`config.mk`:
```
export PLATFORM = ihp-sg13g2
export DESIGN_NAME = mem_responder_flat
export DESIGN_NICKNAME = d
export VERILOG_FILES = /design/src/rtl/mem_responder_pkg.sv /design/src/rtl/mem_responder_if.sv /design/src/rtl/mem_responder_ifetch_buffer.sv /design/src/rtl/mem_responder.sv /design/src/flat_wrapper.sv
export SDC_FILE = /design/constraint.sdc
export NUM_CORES = 1
export LEC_CHECK = 0
export BUFFER_PORTS_ARGS = -buffer_cell sg13g2_buf_2
export CAP_MARGIN = 5
export CORE_UTILIZATION = 30
export CTS_CLUSTER_DIAMETER = 50
export CTS_CLUSTER_SIZE = 6
export DETAILED_ROUTE_END_ITERATION = 10
export PLACE_DENSITY_LB_ADDON = 0.25
export RECOVER_POWER = 25
export SYNTH_ARGS = -nofsm -noshare
export SYNTH_HDL_FRONTEND = slang
export SYNTH_SLANG_ARGS = --single-unit
```
`constraint.sdc`:
```
create_clock -name CLK -period 1.15 [get_ports CLK]
set_input_delay 0.115 -clock CLK [delete_from_list [all_inputs] [get_ports CLK]]
set_output_delay 0.115 -clock CLK [all_outputs]
set_load 0.01 [all_outputs]
```
`src/rtl/mem_responder_pkg.sv`:
```
// Shared types for the memory responder: word type, FSM state enum and
// the data word returned when the RAM watchdog aborts an access.
package mem_responder_pkg;

    typedef logic [31:0] word_t;

    typedef enum logic [2:0] {
        IDLE   = 3'd0,
        DACC   = 3'd1,
        IACC   = 3'd2,
        RESP   = 3'd3,
        HALTED = 3'd4
    } resp_state_t;

    localparam word_t ERR_WORD = 32'hBAD0BAD0;

endpackage

```
`src/rtl/mem_responder_if.sv`:
```
// Datapath-to-memory request bus plus the backing RAM handshake.
//
// Handshake: a requester raises imemREN / dmemREN / dmemWEN and holds it,
// with address and store data stable, until the matching ihit / dhit
// pulse (one cycle, load data valid in that cycle). On the RAM side the
// responder holds ramREN / ramWEN, ramaddr and ramstore stable until the
// cycle ramready is high; ramload is sampled in that cycle.
interface mem_responder_if;
    import mem_responder_pkg::*;

    logic  imemREN;
    word_t imemaddr;
    word_t imemload;
    logic  ihit;
    logic  dmemREN;
    logic  dmemWEN;
    word_t dmemaddr;
    word_t dmemstore;
    word_t dmemload;
    logic  dhit;
    logic  halt;
    logic  flushed;
    logic  ramREN;
    logic  ramWEN;
    word_t ramaddr;
    word_t ramstore;
    word_t ramload;
    logic  ramready;
    logic  err;

    modport slave (
        input  imemREN, imemaddr, dmemREN, dmemWEN, dmemaddr, dmemstore,
               halt, ramload, ramready,
        output imemload, ihit, dmemload, dhit, flushed,
               ramREN, ramWEN, ramaddr, ramstore, err
    );

    modport master (
        output imemREN, imemaddr, dmemREN, dmemWEN, dmemaddr, dmemstore,
               halt, ramload, ramready,
        input  imemload, ihit, dmemload, dhit, flushed,
               ramREN, ramWEN, ramaddr, ramstore, err
    );

endinterface

```
`src/rtl/mem_responder_ifetch_buffer.sv`:
```
// One-entry instruction buffer: valid bit, address tag and data word.
// Filled after a completed fetch, invalidated by a store to the tag.
module ifetch_buffer
    import mem_responder_pkg::*;
(
    input  logic  clk,
    input  logic  rst,
    input  word_t lookup_addr,
    output logic  lookup_hit,
    output word_t lookup_data,
    input  logic  fill_en,
    input  word_t fill_addr,
    input  word_t fill_data,
    input  logic  inv_en,
    input  word_t inv_addr
);

    logic  valid_q;
    word_t tag_q;
    word_t data_q;

    // Entry update: fill takes priority, invalidate only on tag match.
    always_ff @(posedge clk) begin
        if (rst) begin
            valid_q <= 1'b0;
            tag_q   <= '0;
            data_q  <= '0;
        end else if (fill_en) begin
            valid_q <= 1'b1;
            tag_q   <= fill_addr;
            data_q  <= fill_data;
        end else if (inv_en && (inv_addr == tag_q)) begin
            valid_q <= 1'b0;
        end
    end

    assign lookup_hit  = valid_q && (tag_q == lookup_addr);
    assign lookup_data = data_q;

endmodule

```
`src/rtl/mem_responder.sv`:
```
// Memory responder: serves instruction fetches and data loads/stores from
// a single-ported RAM, data first, with a per-access watchdog and a
// terminal halt/flush state. Optional one-entry fetch buffer is enabled
// by defining IPREFETCH_EN.
module mem_responder
    import mem_responder_pkg::*;
#(
    parameter int MAX_WAIT = 255
) (
    input  logic           CLK,
    input  logic           RST,
    mem_responder_if.slave bus,
    output resp_state_t    state_dbg
);

    resp_state_t state;
    resp_state_t next_state;

    word_t       addr_q;
    word_t       store_q;
    word_t       resp_q;
    logic        is_d_q;
    logic        is_wr_q;
    logic        err_q;
    logic [7:0]  wait_q;

    logic        dreq;
    logic        ireq_ok;
    logic        timeout;
    logic        pf_hit;
    word_t       pf_data;

    assign dreq    = bus.dmemREN | bus.dmemWEN;
    assign ireq_ok = bus.imemREN & ~bus.halt;
    assign timeout = (wait_q == 8'(MAX_WAIT));

`ifdef IPREFETCH_EN
    logic fill_en;
    logic inv_en;

    assign fill_en = (state == IACC) && bus.ramready;
    assign inv_en  = (state == RESP) && is_d_q && is_wr_q;

    ifetch_buffer u_ibuf (
        .clk         (CLK),
        .rst         (RST),
        .lookup_addr (bus.imemaddr),
        .lookup_hit  (pf_hit),
        .lookup_data (pf_data),
        .fill_en     (fill_en),
        .fill_addr   (addr_q),
        .fill_data   (bus.ramload),
        .inv_en      (inv_en),
        .inv_addr    (addr_q)
    );
`else
    assign pf_hit  = 1'b0;
    assign pf_data = '0;
`endif

    // State register; reset abandons any access in flight.
    always_ff @(posedge CLK) begin
        if (RST) state <= IDLE;
        else     state <= next_state;
    end

    // Next-state: data beats fetch, halt blocks new fetches only.
    always_comb begin
        next_state = state;
        case (state)
            IDLE: begin
                if (dreq)         next_state = DACC;
                else if (ireq_ok) next_state = pf_hit ? RESP : IACC;
                else if (bus.halt) next_state = HALTED;
            end
            DACC, IACC: begin
                if (bus.ramready || timeout) next_state = RESP;
            end
            RESP:    next_state = IDLE;
            HALTED:  next_state = HALTED;
            default: next_state = IDLE;
        endcase
    end

    // Request latch, response capture and watchdog counter.
    always_ff @(posedge CLK) begin
        if (RST) begin
            addr_q  <= '0;
            store_q <= '0;
            resp_q  <= '0;
            is_d_q  <= 1'b0;
            is_wr_q <= 1'b0;
            wait_q  <= '0;
            err_q   <= 1'b0;
        end else begin
            case (state)
                IDLE: begin
                    if (dreq) begin
                        addr_q  <= bus.dmemaddr;
                        store_q <= bus.dmemstore;
                        is_d_q  <= 1'b1;
                        is_wr_q <= bus.dmemWEN;
                        wait_q  <= '0;
                    end else if (ireq_ok) begin
                        addr_q  <= bus.imemaddr;
                        store_q <= '0;
                        is_d_q  <= 1'b0;
                        is_wr_q <= 1'b0;
                        wait_q  <= '0;
                        if (pf_hit) resp_q <= pf_data;
                    end
                end
                DACC, IACC: begin
                    // A store returns 0; the RAM read data is meaningless.
                    if (bus.ramready) begin
                        resp_q <= (is_d_q && is_wr_q) ? '0 : bus.ramload;
                    end else if (timeout) begin
                        resp_q <= ERR_WORD;
                        err_q  <= 1'b1;
                    end else begin
                        wait_q <= wait_q + 8'd1;
                    end
                end
                default: ;
            endcase
        end
    end

    // Output decode from the registered state and latched request.
    always_comb begin
        bus.ramREN   = 1'b0;
        bus.ramWEN   = 1'b0;
        bus.ramaddr  = '0;
        bus.ramstore = '0;
        bus.ihit     = 1'b0;
        bus.dhit     = 1'b0;
        bus.imemload = '0;
        bus.dmemload = '0;
        bus.flushed  = 1'b0;
        case (state)
            DACC: begin
                bus.ramREN   = ~is_wr_q;
                bus.ramWEN   = is_wr_q;
                bus.ramaddr  = addr_q;
                bus.ramstore = store_q;
            end
            IACC: begin
                bus.ramREN   = 1'b1;
                bus.ramaddr  = addr_q;
                bus.ramstore = store_q;
            end
            RESP: begin
                bus.ihit     = ~is_d_q;
                bus.dhit     = is_d_q;
                bus.imemload = is_d_q ? '0 : resp_q;
                bus.dmemload = is_d_q ? resp_q : '0;
            end
            IDLE: begin
                // Flushed as soon as the idle block commits to halting.
                bus.flushed = bus.halt & ~dreq;
            end
            HALTED: begin
                bus.flushed = 1'b1;
            end
            default: ;
        endcase
    end

    assign bus.err   = err_q;
    assign state_dbg = state;

endmodule
```
`src/flat_wrapper.sv`:
```
// flat-port wrapper written by rule: the top's interface ports become plain ports
module mem_responder_flat import mem_responder_pkg::*;
#(
    parameter int MAX_WAIT = 255
)
  (CLK, RST, state_dbg, bus_imemREN, bus_imemaddr, bus_dmemREN, bus_dmemWEN, bus_dmemaddr, bus_dmemstore, bus_halt, bus_ramload, bus_ramready, bus_imemload, bus_ihit, bus_dmemload, bus_dhit, bus_flushed, bus_ramREN, bus_ramWEN, bus_ramaddr, bus_ramstore, bus_err);
  mem_responder_if bus_i ();
  input  logic CLK;
  input  logic RST;
  output resp_state_t state_dbg;
  input wire logic [$bits(bus_i.imemREN)-1:0] bus_imemREN;
  input wire logic [$bits(bus_i.imemaddr)-1:0] bus_imemaddr;
  input wire logic [$bits(bus_i.dmemREN)-1:0] bus_dmemREN;
  input wire logic [$bits(bus_i.dmemWEN)-1:0] bus_dmemWEN;
  input wire logic [$bits(bus_i.dmemaddr)-1:0] bus_dmemaddr;
  input wire logic [$bits(bus_i.dmemstore)-1:0] bus_dmemstore;
  input wire logic [$bits(bus_i.halt)-1:0] bus_halt;
  input wire logic [$bits(bus_i.ramload)-1:0] bus_ramload;
  input wire logic [$bits(bus_i.ramready)-1:0] bus_ramready;
  output wire logic [$bits(bus_i.imemload)-1:0] bus_imemload;
  output wire logic [$bits(bus_i.ihit)-1:0] bus_ihit;
  output wire logic [$bits(bus_i.dmemload)-1:0] bus_dmemload;
  output wire logic [$bits(bus_i.dhit)-1:0] bus_dhit;
  output wire logic [$bits(bus_i.flushed)-1:0] bus_flushed;
  output wire logic [$bits(bus_i.ramREN)-1:0] bus_ramREN;
  output wire logic [$bits(bus_i.ramWEN)-1:0] bus_ramWEN;
  output wire logic [$bits(bus_i.ramaddr)-1:0] bus_ramaddr;
  output wire logic [$bits(bus_i.ramstore)-1:0] bus_ramstore;
  output wire logic [$bits(bus_i.err)-1:0] bus_err;
  assign bus_i.imemREN = bus_imemREN;
  assign bus_i.imemaddr = bus_imemaddr;
  assign bus_i.dmemREN = bus_dmemREN;
  assign bus_i.dmemWEN = bus_dmemWEN;
  assign bus_i.dmemaddr = bus_dmemaddr;
  assign bus_i.dmemstore = bus_dmemstore;
  assign bus_i.halt = bus_halt;
  assign bus_i.ramload = bus_ramload;
  assign bus_i.ramready = bus_ramready;
  assign bus_imemload = bus_i.imemload;
  assign bus_ihit = bus_i.ihit;
  assign bus_dmemload = bus_i.dmemload;
  assign bus_dhit = bus_i.dhit;
  assign bus_flushed = bus_i.flushed;
  assign bus_ramREN = bus_i.ramREN;
  assign bus_ramWEN = bus_i.ramWEN;
  assign bus_ramaddr = bus_i.ramaddr;
  assign bus_ramstore = bus_i.ramstore;
  assign bus_err = bus_i.err;
  mem_responder #(.MAX_WAIT(MAX_WAIT)) u_core (.CLK(CLK), .RST(RST), .bus(bus_i), .state_dbg(state_dbg));
endmodule
```
# After elaboration in Yosys (flattened, before gate mapping)
# Index checks and enable logic that the tools add are counted.
dict set report totals {
  out_inout_bits 137
  regBits 110
  in_bits 135
}
dict set report op_classes {
  n_addsub 1
  mux 31
  reduce_logical 12
  n_eq_ne 10
  bitwise 8
}
# op n
set ops {}
lappend ops {{32-bit two-way mux} 13}
lappend ops {{8-bit two-way mux} 4}
lappend ops {{8-bit one-hot mux with 2 select lines} 1}
lappend ops {{3-bit two-way mux} 4}
lappend ops {{3-bit one-hot mux with 3 select lines} 1}
lappend ops {{8-bit by 1-bit adder with 8-bit output (second input constant)} 1}
lappend ops {{8-bit == test (second input constant)} 1}
lappend ops {{3-bit by 2-bit == test with 1-bit output (second input constant)} 2}
lappend ops {{1-bit two-way mux} 6}
lappend ops {{2-bit AND reduction} 3}
lappend ops {{2-bit nonzero test} 3}
lappend ops {{1-bit inverter} 5}
lappend ops {{2-bit != test (second input constant)} 2}
lappend ops {{4-bit by 2-bit != test with 1-bit output (second input constant)} 1}
lappend ops {{1-bit one-hot mux with 2 select lines} 2}
lappend ops {{4-bit AND reduction} 1}
lappend ops {{3-bit by 1-bit == test with 1-bit output (second input constant)} 1}
lappend ops {{3-bit == test (second input constant)} 1}
lappend ops {{3-bit zero test} 1}
lappend ops {{3-bit by 1-bit != test with 1-bit output (second input constant)} 1}
lappend ops {{3-bit AND reduction} 1}
lappend ops {{1-bit AND} 2}
lappend ops {{2-bit by 1-bit != test with 1-bit output (second input constant)} 1}
lappend ops {{2-bit OR reduction} 1}
lappend ops {{other kinds (3)} 3}

# Depth between registers and ports, before layout
# Gate-level depths: netlist of the first run.
dict set report depth {
  ltp_word 5
  depth_mapped 9
  ltp_nobuf 5
}

# Least setup slack after synthesis of the first run
# No wires, ideal clock.
dict set report synth_timing {
  kind {register -> register}
  startpoint {register u_core.state[1], in the netlist u_core.state_dbg[1]}
  endpoint {register u_core.resp_q[26]}
  path_stages_with_launch 9
  required_time_ns 1.024
  path_buffers 4
  arrival_ns 0.997
  setup_time_ns 0.126
  path_slack_ns 0.026
  cell_sequence {dfrbpq_1 -> buf_8 -> xor2_1 -> nor2b_2 -> buf_8 -> buf_16 -> buf_8 -> nand4_1 -> a21oi_1}
}
dict set report synth_between {
  elab_chain_len 3
}
# item line_no
set synth_rtl {}
lappend synth_rtl {{start, declared} mem_responder.sv:16} ;# resp_state_t state;
lappend synth_rtl {{start signal, assigned} mem_responder.sv:64} ;# else state <= next_state;
lappend synth_rtl {{3-bit by 1-bit == test with 1-bit output / 3-bit by 2-bit == test with 1-bit output (equally long branches)} mem_responder.sv:96} ;# case (state)
lappend synth_rtl {{2-bit OR reduction (no source line) *} --}
lappend synth_rtl {{2-bit AND reduction (no source line) *} --}
lappend synth_rtl {{end signal, assigned} mem_responder.sv:110} ;# if (pf_hit) resp_q <= pf_data;
lappend synth_rtl {{end signal, assigned} mem_responder.sv:116} ;# resp_q <= (is_d_q && is_wr_q) ? '0 : bus.ramload;
lappend synth_rtl {{end, declared} mem_responder.sv:21} ;# word_t resp_q;
# Every way passes the cells marked *; elsewhere a longest branch is shown, timed or not.
# A chain may end at the register's enable or synchronous reset.

# Final worst setup path of the first run
dict set report layout_timing {
  startpoint {register u_core.state[0], in the netlist u_core.state_dbg[0]}
  endpoint {output port bus_ramaddr[29]}
}
dict set report layout_between {
  elab_chain_len 3
}
# item line_no
set layout_rtl {}
lappend layout_rtl {{3-bit by 1-bit == test with 1-bit output / 3-bit by 2-bit == test with 1-bit output (equally long branches)} mem_responder.sv:140} ;# case (state)
lappend layout_rtl {{2-bit OR reduction (no source line) *} --}
lappend layout_rtl {{32-bit two-way mux *} mem_responder.sv:140}
lappend layout_rtl {{end, declared} flat_wrapper.sv:27} ;# output wire logic [$bits(bus_i.ramaddr)-1:0] bus_ramaddr;
# Marks and branches as above.

==> impl_metrics.tcl, run 1 <==
set metrics [dict create \
    run_status "complete, but fails checks" \
    violations "fanout limit, setup timing" \
    clk_pin_slew_ps 30 \
    ys_types 35 \
    drive_gt1_frac 0.341 \
    drt_wl_total_mm 30.2 \
    stdcell_area_um2 17600 \
    critPathRequiredTime_ps 1030 \
    cp-end-kind "output pin" \
    yosys_register_bits 110 \
    dieArea_um2 51400 \
    min_path_cells 3 \
    ios 272 \
    postRouteAntennaNets 0 \
    relSlewSlack 0.907 \
    dieHeight_um 227 \
    final_common_cell "buf_2" \
    vias_per_cell 4.99 \
    clkSinkCount 110 \
    cp_max_fo 8 \
    final_nets 1362 \
    reg2reg_slack_ps -80 \
    finalCritPeriodShare 1.17 \
    hold_viol 0 \
    cts_tree "built" \
    syn2layout_area_growth_pct 59.2 \
    cts_root_buf "buf_8" \
    route.metal4.wl_um 462 \
    cp_common_cell "buf_8" \
    finalCriticalPeriod_ps 1350 \
    antenna_found_initial 0 \
    remaining_drc_errors 0 \
    dr_wl_metal3_mm 13.8 \
    avgSynthCellArea_um2 16.1 \
    grtUsageTotal 0.0768 \
    synth_warnings 1 \
    slowest_delay_ps 190 \
    rr_startpoint "u_core.state_dbg[0]" \
    clk_latency_ps 300 \
    setup_viol 171 \
    syn_inst 687 \
    startpoint_type "register" \
    worstMarginPinSlew_ps 233 \
    coreArea_um2 36200 \
    clock_path_buffers 2 \
    slowest_stage "dfrbpq_2" \
    grt_pass1_wl_mm 45.2 \
    hpwl_mm 23.7 \
    std_cell_rows 50 \
    cap_violations 0 \
    cts_max_level 4 \
    mostFrequentLayoutCells "buf_2, and2_1, tiehi" \
    cts_buffers 17 \
    regToRegEndpoint "u_core.resp_q[27]" \
    rsz0062_at_grt "true" \
    setup_slack_ps -198 \
    power.density_nw_per_um2 998 \
    diodes 0 \
    synthFlopType "dfrbpq_1" \
    grt_max_degree 17 \
    crit_buf_inv 4 \
    overflow 0 \
    routedWlPerCell_um 24.6 \
    die_w_um 227 \
    leakage_nw 1310 \
    num_vias 6123 \
    path_cells "xor2_1, nor2b_2, buf_8, buf_8, buf_8, and2_1, buf_2" \
    crit_cells 7 \
    gp_congestion 0.558 \
    drv_slew 0 \
    well_tap_count 0 \
    cp-endpoint "bus_ramaddr[29]" \
    yosys.area.top_type_share 0.488 \
    min_path_type "in2reg" \
    netlist_area_um2 11000 \
    cp_top_family "buffers and inverters" \
    synth_area_leader_cell "dfrbpq_1" \
    placed_cell_area_um2 14900 \
    drv_fanout 1 \
    worstSetupPathType "reg2out" \
    crit_start "u_core.state_dbg[0]" \
    multi_input_area_um2 4860 \
    clock_skew_ps 5.64 \
    drt_pass1_iterations 4 \
    max_freq_ghz 0.742 \
    vdd.ir_drop.worst_v 0.0265 \
    r2r_cells 9 \
    post-route-util 0.486 \
    yosys-top-cells-area "dfrbpq_1, and2_1, nor2_1, mux2_1, nor3_1" \
    fill_cells 2116 \
    seq_area_frac_synth 0.488 \
    wl_metal2_mm 15.9 \
    crit_arrival_ps 1230 \
    portBuffers 271 \
    start_util 0.305 \
    seq_area_um2 5390 \
    drt_iter0_drc 360 \
    grt_pass1_vias 6541 \
]
worst register-to-register path, stage by stage, from the launching register on:
cell and delay [ps]:
dfrbpq_2 190, xor2_1 130, nor2b_2 170, buf_8 110, buf_8 70, buf_16 70
nand2_2 120, buf_8 130, a21oi_2 70, nor3_2 50
layer usage:
| layer | GRT usage | vias to the layer above | part of all wire |
|---|---|---|---|
| Metal5 | 0 | - | 0 |
| Metal2 | 0.183 | 2729 | 0.53 |
| Metal3 | 0.129 | 62 | 0.46 |
| Metal1 | - | 3332 | - |
| Metal4 | 0 | 0 | 0.015 |
what timing repair did:
action | 4_1_cts | 5_1_grt
setup buffers | 17 | 10
hold buffers | 61 | 1
endpoints found under the hold margin | 61 | 1
resized for setup | 50 | 49
endpoints found under the setup margin | 208 | 237
pin swaps | 23 | 16
cell usage after synthesis, types with 17 or more instances:
cell type / number
buf_2: 17
a21oi_1: 37
inv_1: 39
dfrbpq_1: 110
buf_1: 27
nor3_1: 42
nand4_1: 19
a22oi_1: 33
nor2_1: 94
nand2_1: 23
and2_1: 131
mux2_1: 33
worst min-delay path by stage:
stage                          start           endpoint
floorplan           bus_dmemstore[0]  u_core.store_q[0]
global placement      u_core.bus.err     u_core.bus.err
detailed placement    u_core.bus.err     u_core.bus.err
CTS                  bus_ramload[16]  u_core.resp_q[16]
global route                     RST      u_core.is_d_q
finish                bus_ramload[0]   u_core.resp_q[0]
logic make-up after synthesis:
kind of cell              share of synthesized area
xor gates and xnor gates                    0.00132
other                                      0.000658
and+or+nand+nor                               0.284
buffers and inverters                        0.0852
AOI/OAI and AO/OA                            0.0867
DFF                                           0.488
muxes                                        0.0542
registers in the layout (all words and copies together), names as in the netlist:
| register | count |
|---|---|
| u_core.is_d_q | 1 |
| u_core.bus.err | 1 |
| u_core.addr_q | 32 |
| u_core.resp_q | 32 |
| u_core.is_wr_q | 1 |
| u_core.state_dbg | 3 |
| u_core.store_q | 32 |
| u_core.wait_q | 8 |
report_power, final:
part / internal [mW] / switching (mW)
clock network: 2.09 / 1.09
registers: 6.81 / 0.460
logic: 3.90 / 3.19
metrics by stage:
| step | total power, mW | hold slack [ps] | setup slack (ps) | setup TNS (ps) | instances |
|---|---|---|---|---|---|
| after global routing | 18.5 | 8.61 | -291 | -40210 | 1227 |
| final | 17.5 | 22.5 | -198 | -21690 | 1227 |
| after floorplan | 10.7 | 226 | 26.4 | 0 | 796 |
| after detailed placement | 13.0 | 281 | -115 | -2680 | 1126 |
| after CTS | 17.2 | 0.400 | -216 | -23860 | 1221 |
| after global placement | 13.0 | 280 | -52.3 | -460 | 1126 |
layout make-up:
class	instances	share of cell area
flip-flops and latches	110	0.307
tie cells	110	0.0454
repair buffers	473	0.316
multi-input cells	476	0.277
clock buffers	17	0.0426
clock inverters	2	0.000619
inverters	39	0.0121
Note: power is estimated with default switching activity, not from simulation.
==> run 2, diff against run 1 <==
- SYNTH_HIERARCHICAL: unset -> 1
==> impl_metrics.tcl, run 2 <==
set metrics [dict create \
    max_freq_ghz 0.710 \
    wl_metal2_mm 16.1 \
    netlist_area_um2 11100 \
    clk_pin_slew_ps 30 \
    syn2layout_area_growth_pct 62.3 \
    drt_pass1_iterations 4 \
    coreArea_um2 36200 \
    routedWlPerCell_um 25.4 \
    p_sw_frac 0.263 \
    reg.largest.list "u_core/addr_q: 32 flops, u_core/resp_q: 32 flops, u_core/store_q: 32 flops" \
    yosysMostFrequentCell "and2_1" \
    cap_violations 0 \
    seqPwrFrac 0.392 \
    std_cell_rows 50 \
    drive_gt1_frac 0.344 \
    grt_max_degree 17 \
    clk_latency_ps 300 \
    finalCritPeriodShare 1.23 \
    startpoint_type "register" \
    clockPowerShare 0.180 \
    synth_warnings 4 \
    ys_types 33 \
    final_nets 1351 \
    fill_cells 2111 \
    postRouteAntennaNets 0 \
    comb_power_share 0.428 \
    dieHeight_um 227 \
    drt_wl_total_mm 30.9 \
    r2r_cells 10 \
    avgSynthCellArea_um2 16.2 \
    clkSinkCount 110 \
    power.density_nw_per_um2 991 \
    dp_slack_ps -153 \
    setup_slack_ps -259 \
    drv_fanout 1 \
    synthFlopType "dfrbpq_1" \
    antenna_found_initial 0 \
    yosys.area.top_type_share 0.488 \
    vias_per_cell 5.05 \
    cp-end-kind "output pin" \
    dr_wl_metal3_mm 14.4 \
    crit_arrival_ps 1290 \
    relSlewSlack 0.910 \
    seq_area_frac_synth 0.488 \
    synth_area_leader_cell "dfrbpq_1" \
    route.metal4.wl_um 379 \
    yosys-top-cells-area "dfrbpq_1, and2_1, mux2_1, nor2_1, nor3_1" \
    cts_buffers 17 \
    mostFrequentLayoutCells "buf_2, and2_1, tiehi" \
    remaining_drc_errors 0 \
    well_tap_count 0 \
    worstSetupPathType "reg2out" \
    clock_skew_ps 3.92 \
    total_power_mw 17.8 \
    slowest_stage "and2_2" \
    overflow 0 \
    path_cells "xor2_1, and2_2, buf_16, buf_16, buf_16, and2_1, buf_2" \
    dieArea_um2 51500 \
    final_common_cell "buf_2" \
    vdd.ir_drop.worst_v 0.0199 \
    cts_root_buf "buf_8" \
    cts_tree "built" \
    grt_pass1_vias 6577 \
    violations "fanout limit, setup timing" \
    p_int_mw 13.1 \
    drv_slew 0 \
    leakage_nw 1290 \
    min_path_type "in2reg" \
    min_path_cells 3 \
    gp_congestion 0.538 \
    portBuffers 271 \
    worstMarginPinSlew_ps 225 \
    clock_path_buffers 2 \
    grtUsageTotal 0.0776 \
    start_util 0.305 \
    rsz0062_at_grt "true" \
    p_sw_mw 4.68 \
    hpwl_mm 23.5 \
    drt_iter0_drc 233 \
    cp_max_fo 8 \
    num_vias 6135 \
    grt_pass1_wl_mm 45.8 \
    tns_ps -29460 \
    setup_viol 217 \
    yosys_register_bits 110 \
    cts_max_level 4 \
    synth_commonest_cells "and2_1, dfrbpq_1, nor2_1, nor3_1, mux2_1" \
    hold_viol 0 \
    critPathRequiredTime_ps 1030 \
    die_w_um 227 \
    run_status "complete, but fails checks" \
    finalCriticalPeriod_ps 1410 \
    diodes 0 \
    cp_common_cell "buf_16" \
    ios 272 \
    syn_inst 684 \
    slowest_delay_ps 210 \
]
-- run 2: per-layer routing --
layer   up-vias  share of wire  global-route usage
Metal5        -              0                   0
Metal3       65           0.47               0.131
Metal2     2746           0.52               0.184
Metal4        0          0.012                   0
Metal1     3324              -                   -
-- run 2: path summary, 6_finish.rpt --
| kind | endpoint | slack, ps | start |
|---|---|---|---|
| max | bus_ramstore[14] | -260 | u_core/state_dbg[0] |
| max reg2reg | u_core/addr_q[9] | -110 | u_core/state_dbg[0] |
| min | u_core/is_wr_q | 50 | bus_dmemWEN |
| min reg2reg | u_core/bus.err | 290 | u_core/bus.err |
-- run 2: through the flow --
step	util	cells	hold WS, ps	cell area, um^2
after floorplan	-	793	229	11800
after global placement	0.406	1110	290	14700
after detailed placement	0.406	1111	283	14700
after CTS	0.464	1196	11.9	16800
after global routing	0.496	1216	27.7	17900
final	0.496	1216	45.2	17900
-- run 2: kinds of logic after synthesis --
logic type / share of synthesized area
AO/OA/AOI/OAI: 0.0744
XOR/XNOR: 0.00131
buffers and inverters: 0.0683
flip-flops: 0.488
multiplexers: 0.0788
other: 0.000657
AND/OR/NAND/NOR: 0.289
-- run 2: cell type report --
class	count	area, um^2	share of cell area
Multi-Input combinational cell	489	5180	0.289
Tie cell	110	798	0.0445
Inverter	21	114	0.00637
Clock buffer	17	749	0.0418
Sequential cell	110	5390	0.301
Clock inverter	2	10.9	0.000607
Timing Repair Buffer	467	5690	0.317
-- run 2: repair_timing --
action | 4_1_cts | 5_1_grt
hold buffers | 48 | 0
cloned | 0 | 0
endpoints found under the setup margin | 164 | 236
pin swaps | 11 | 62
hold endpoints to repair | 48 | 0
gates resized for setup | 51 | 109
setup buffers | 20 | 25
-- run 2: worst max-delay path, delay by kind of cell (launching register included) --
kind / cells / cell delay [ps]
xor gates and xnor gates: 1 / 150
and+or+nand+nor: 2 / 300
DFF: 1 / 200
buffers and inverters: 4 / 340
-- run 2: power groups by stage --
stage / Clock [mW] / Sequential (mW) / Combinational [mW]
4_1_cts: 3.30 / 6.97 / 5.84
6_report: 3.20 / 6.96 / 7.61
2_1_floorplan: 0 / 6.87 / 3.06
3_3_place_gp: 0 / 7.02 / 4.92
5_1_grt: 3.44 / 7.04 / 8.24
3_5_place_dp: 0 / 7.02 / 4.94
==> run 3, diff against run 2 <==
- PLACE_DENSITY: unset -> 0.58
- PLACE_DENSITY_LB_ADDON: 0.25 -> unset
==> impl_metrics.tcl, run 3 (synthesis results as in run 2) <==
set metrics [dict create \
    run_status "complete, but fails checks" \
    violations "fanout limit, setup timing" \
    grtUsageTotal 0.0766 \
    setup_viol 179 \
    drive_gt1_frac 0.384 \
    startpoint_type "register" \
    clock_path_buffers 2 \
    clkSinkCount 110 \
    coreArea_um2 36200 \
    die_w_um 227 \
    drt_pass1_iterations 4 \
    grt_util_metal4 0.000850 \
    seq_area_um2 5390 \
    syn2layout_area_growth_pct 67.8 \
    cp_max_fo 7 \
    dp_slack_ps -9.26 \
    crit_arrival_ps 1250 \
    hold_viol 0 \
    grt_pass1_wl_mm 45.4 \
    clk_pin_slew_ps 30 \
    multi_input_area_um2 5290 \
    std_cell_rows 50 \
    leakage_nw 1270 \
    clk_latency_ps 300 \
    grt_pass1_vias 6453 \
    finalCriticalPeriod_ps 1360 \
    vdd.ir_drop.worst_v 0.0101 \
    num_vias 6071 \
    portBuffers 271 \
    finalCritPeriodShare 1.18 \
    use_metal3 0.131 \
    remaining_drc_errors 0 \
    crit_buf_inv 4 \
    power.density_nw_per_um2 1030 \
    antenna_found_initial 0 \
    vias_per_cell 4.97 \
    cts_tree "built" \
    postRouteAntennaNets 0 \
    clock_skew_ps 8.93 \
    gp_congestion 0.553 \
    fill_cells 2054 \
    cp_top_family "simple AND/OR/NAND/NOR gates" \
    start_util 0.305 \
    dieHeight_um 227 \
    drv_slew 0 \
    final_nets 1356 \
    well_tap_count 0 \
    cp-end-kind "output pin" \
    diodes 0 \
    drt_wl_total_mm 30.7 \
    cap_violations 0 \
    routedWlPerCell_um 25.1 \
    final_common_cell "buf_2" \
    cts_max_level 4 \
    cts_buffers 17 \
    drt_iter0_drc 245 \
    dieArea_um2 51500 \
    slowest_delay_ps 200 \
    grt.busiest_layer "Metal2" \
    holdWs_ps 30.2 \
    setup_slack_ps -212 \
    ios 272 \
    hpwl_mm 23.8 \
    slowest_stage "dfrbpq_2" \
    overflow 0 \
    reg.largest.list "u_core/addr_q: 32 flops, u_core/resp_q: 32 flops, u_core/store_q: 32 flops" \
    mostFrequentLayoutCells "buf_2, and2_1, tiehi" \
    metal2_usage 0.179 \
    critPathRequiredTime_ps 1030 \
    cp_common_cell "buf_8" \
    min_path_type "in2reg" \
    cts_root_buf "buf_8" \
    path_cells "buf_8, nor2b_2, and3_2, buf_8, buf_8, and2_1, buf_2" \
    drv_fanout 1 \
    grt_max_degree 17 \
    rsz0062_at_grt "true" \
    worstSetupPathType "reg2out" \
    relSlewSlack 0.917 \
    max_freq_ghz 0.734 \
    worstMarginPinSlew_ps 209 \
]
==> run 3: stage by stage <==
step | power [mW] | std cells | setup TNS, ps | util | instance area (um^2)
after detailed placement | 12.1 | 1119 | -16.0 | 0.410 | 14900
final | 19.1 | 1221 | -21610 | 0.512 | 18500
after floorplan | 9.93 | 793 | 0 | - | 11800
after global routing | 20.0 | 1221 | -41430 | 0.512 | 18500
after CTS | 16.9 | 1200 | -24950 | 0.473 | 17100
after global placement | 12.0 | 1119 | 0 | 0.410 | 14900
==> run 3: final cells by class <==
cell class,count,area share
inverters,21,0.00616
clock inverters,2,0.000587
tie cells,110,0.0431
flip-flops and latches,110,0.291
multi-input cells,489,0.285
clock buffers,17,0.0404
repair buffers,472,0.333
==> run 3: timing repair <==
action / 4_1_cts / 5_1_grt
endpoints found under the hold margin: 46 / 0
setup buffers: 17 / 30
pin swaps: 19 / 92
hold buffers: 46 / 0
gates resized for setup: 76 / 162
endpoints found under the setup margin: 146 / 220
==> run 3: power by group <==
part	switching, mW	total [mW]	internal [mW]
logic	3.47	8.94	5.47
registers	0.367	6.97	6.60
clock network	1.08	3.17	2.09
total	4.92	19.1	14.2
==> run 3: layer usage <==
metal   wire length, um  up-vias
Metal1                -     3344
Metal2            16100     2685
Metal3            14300       42
Metal4              228        0
Metal5                0        -
==> run 3: final timing paths <==
check | start | to | slack [ps] | cells after the start
worst min-delay path | bus_dmemstore[16] | u_core/store_q[16] | 30 | 3
worst max-delay path | u_core/state_dbg[0] | bus_dmemload[25] | -210 | 7
worst max register to register | u_core/state_dbg[0] | u_core/store_q[25] | -70 | 9
worst min register to register | u_core/wait_q[7] | u_core/wait_q[7] | 290 | 2
==> run 3: tightest hold or removal path: cells and delay by family <==
| kind | cells | cell delay (ps) |
|---|---|---|
| compound gates | 1 | 70 |
| buf+inv | 1 | 60 |
| simple gates | 1 | 50 |
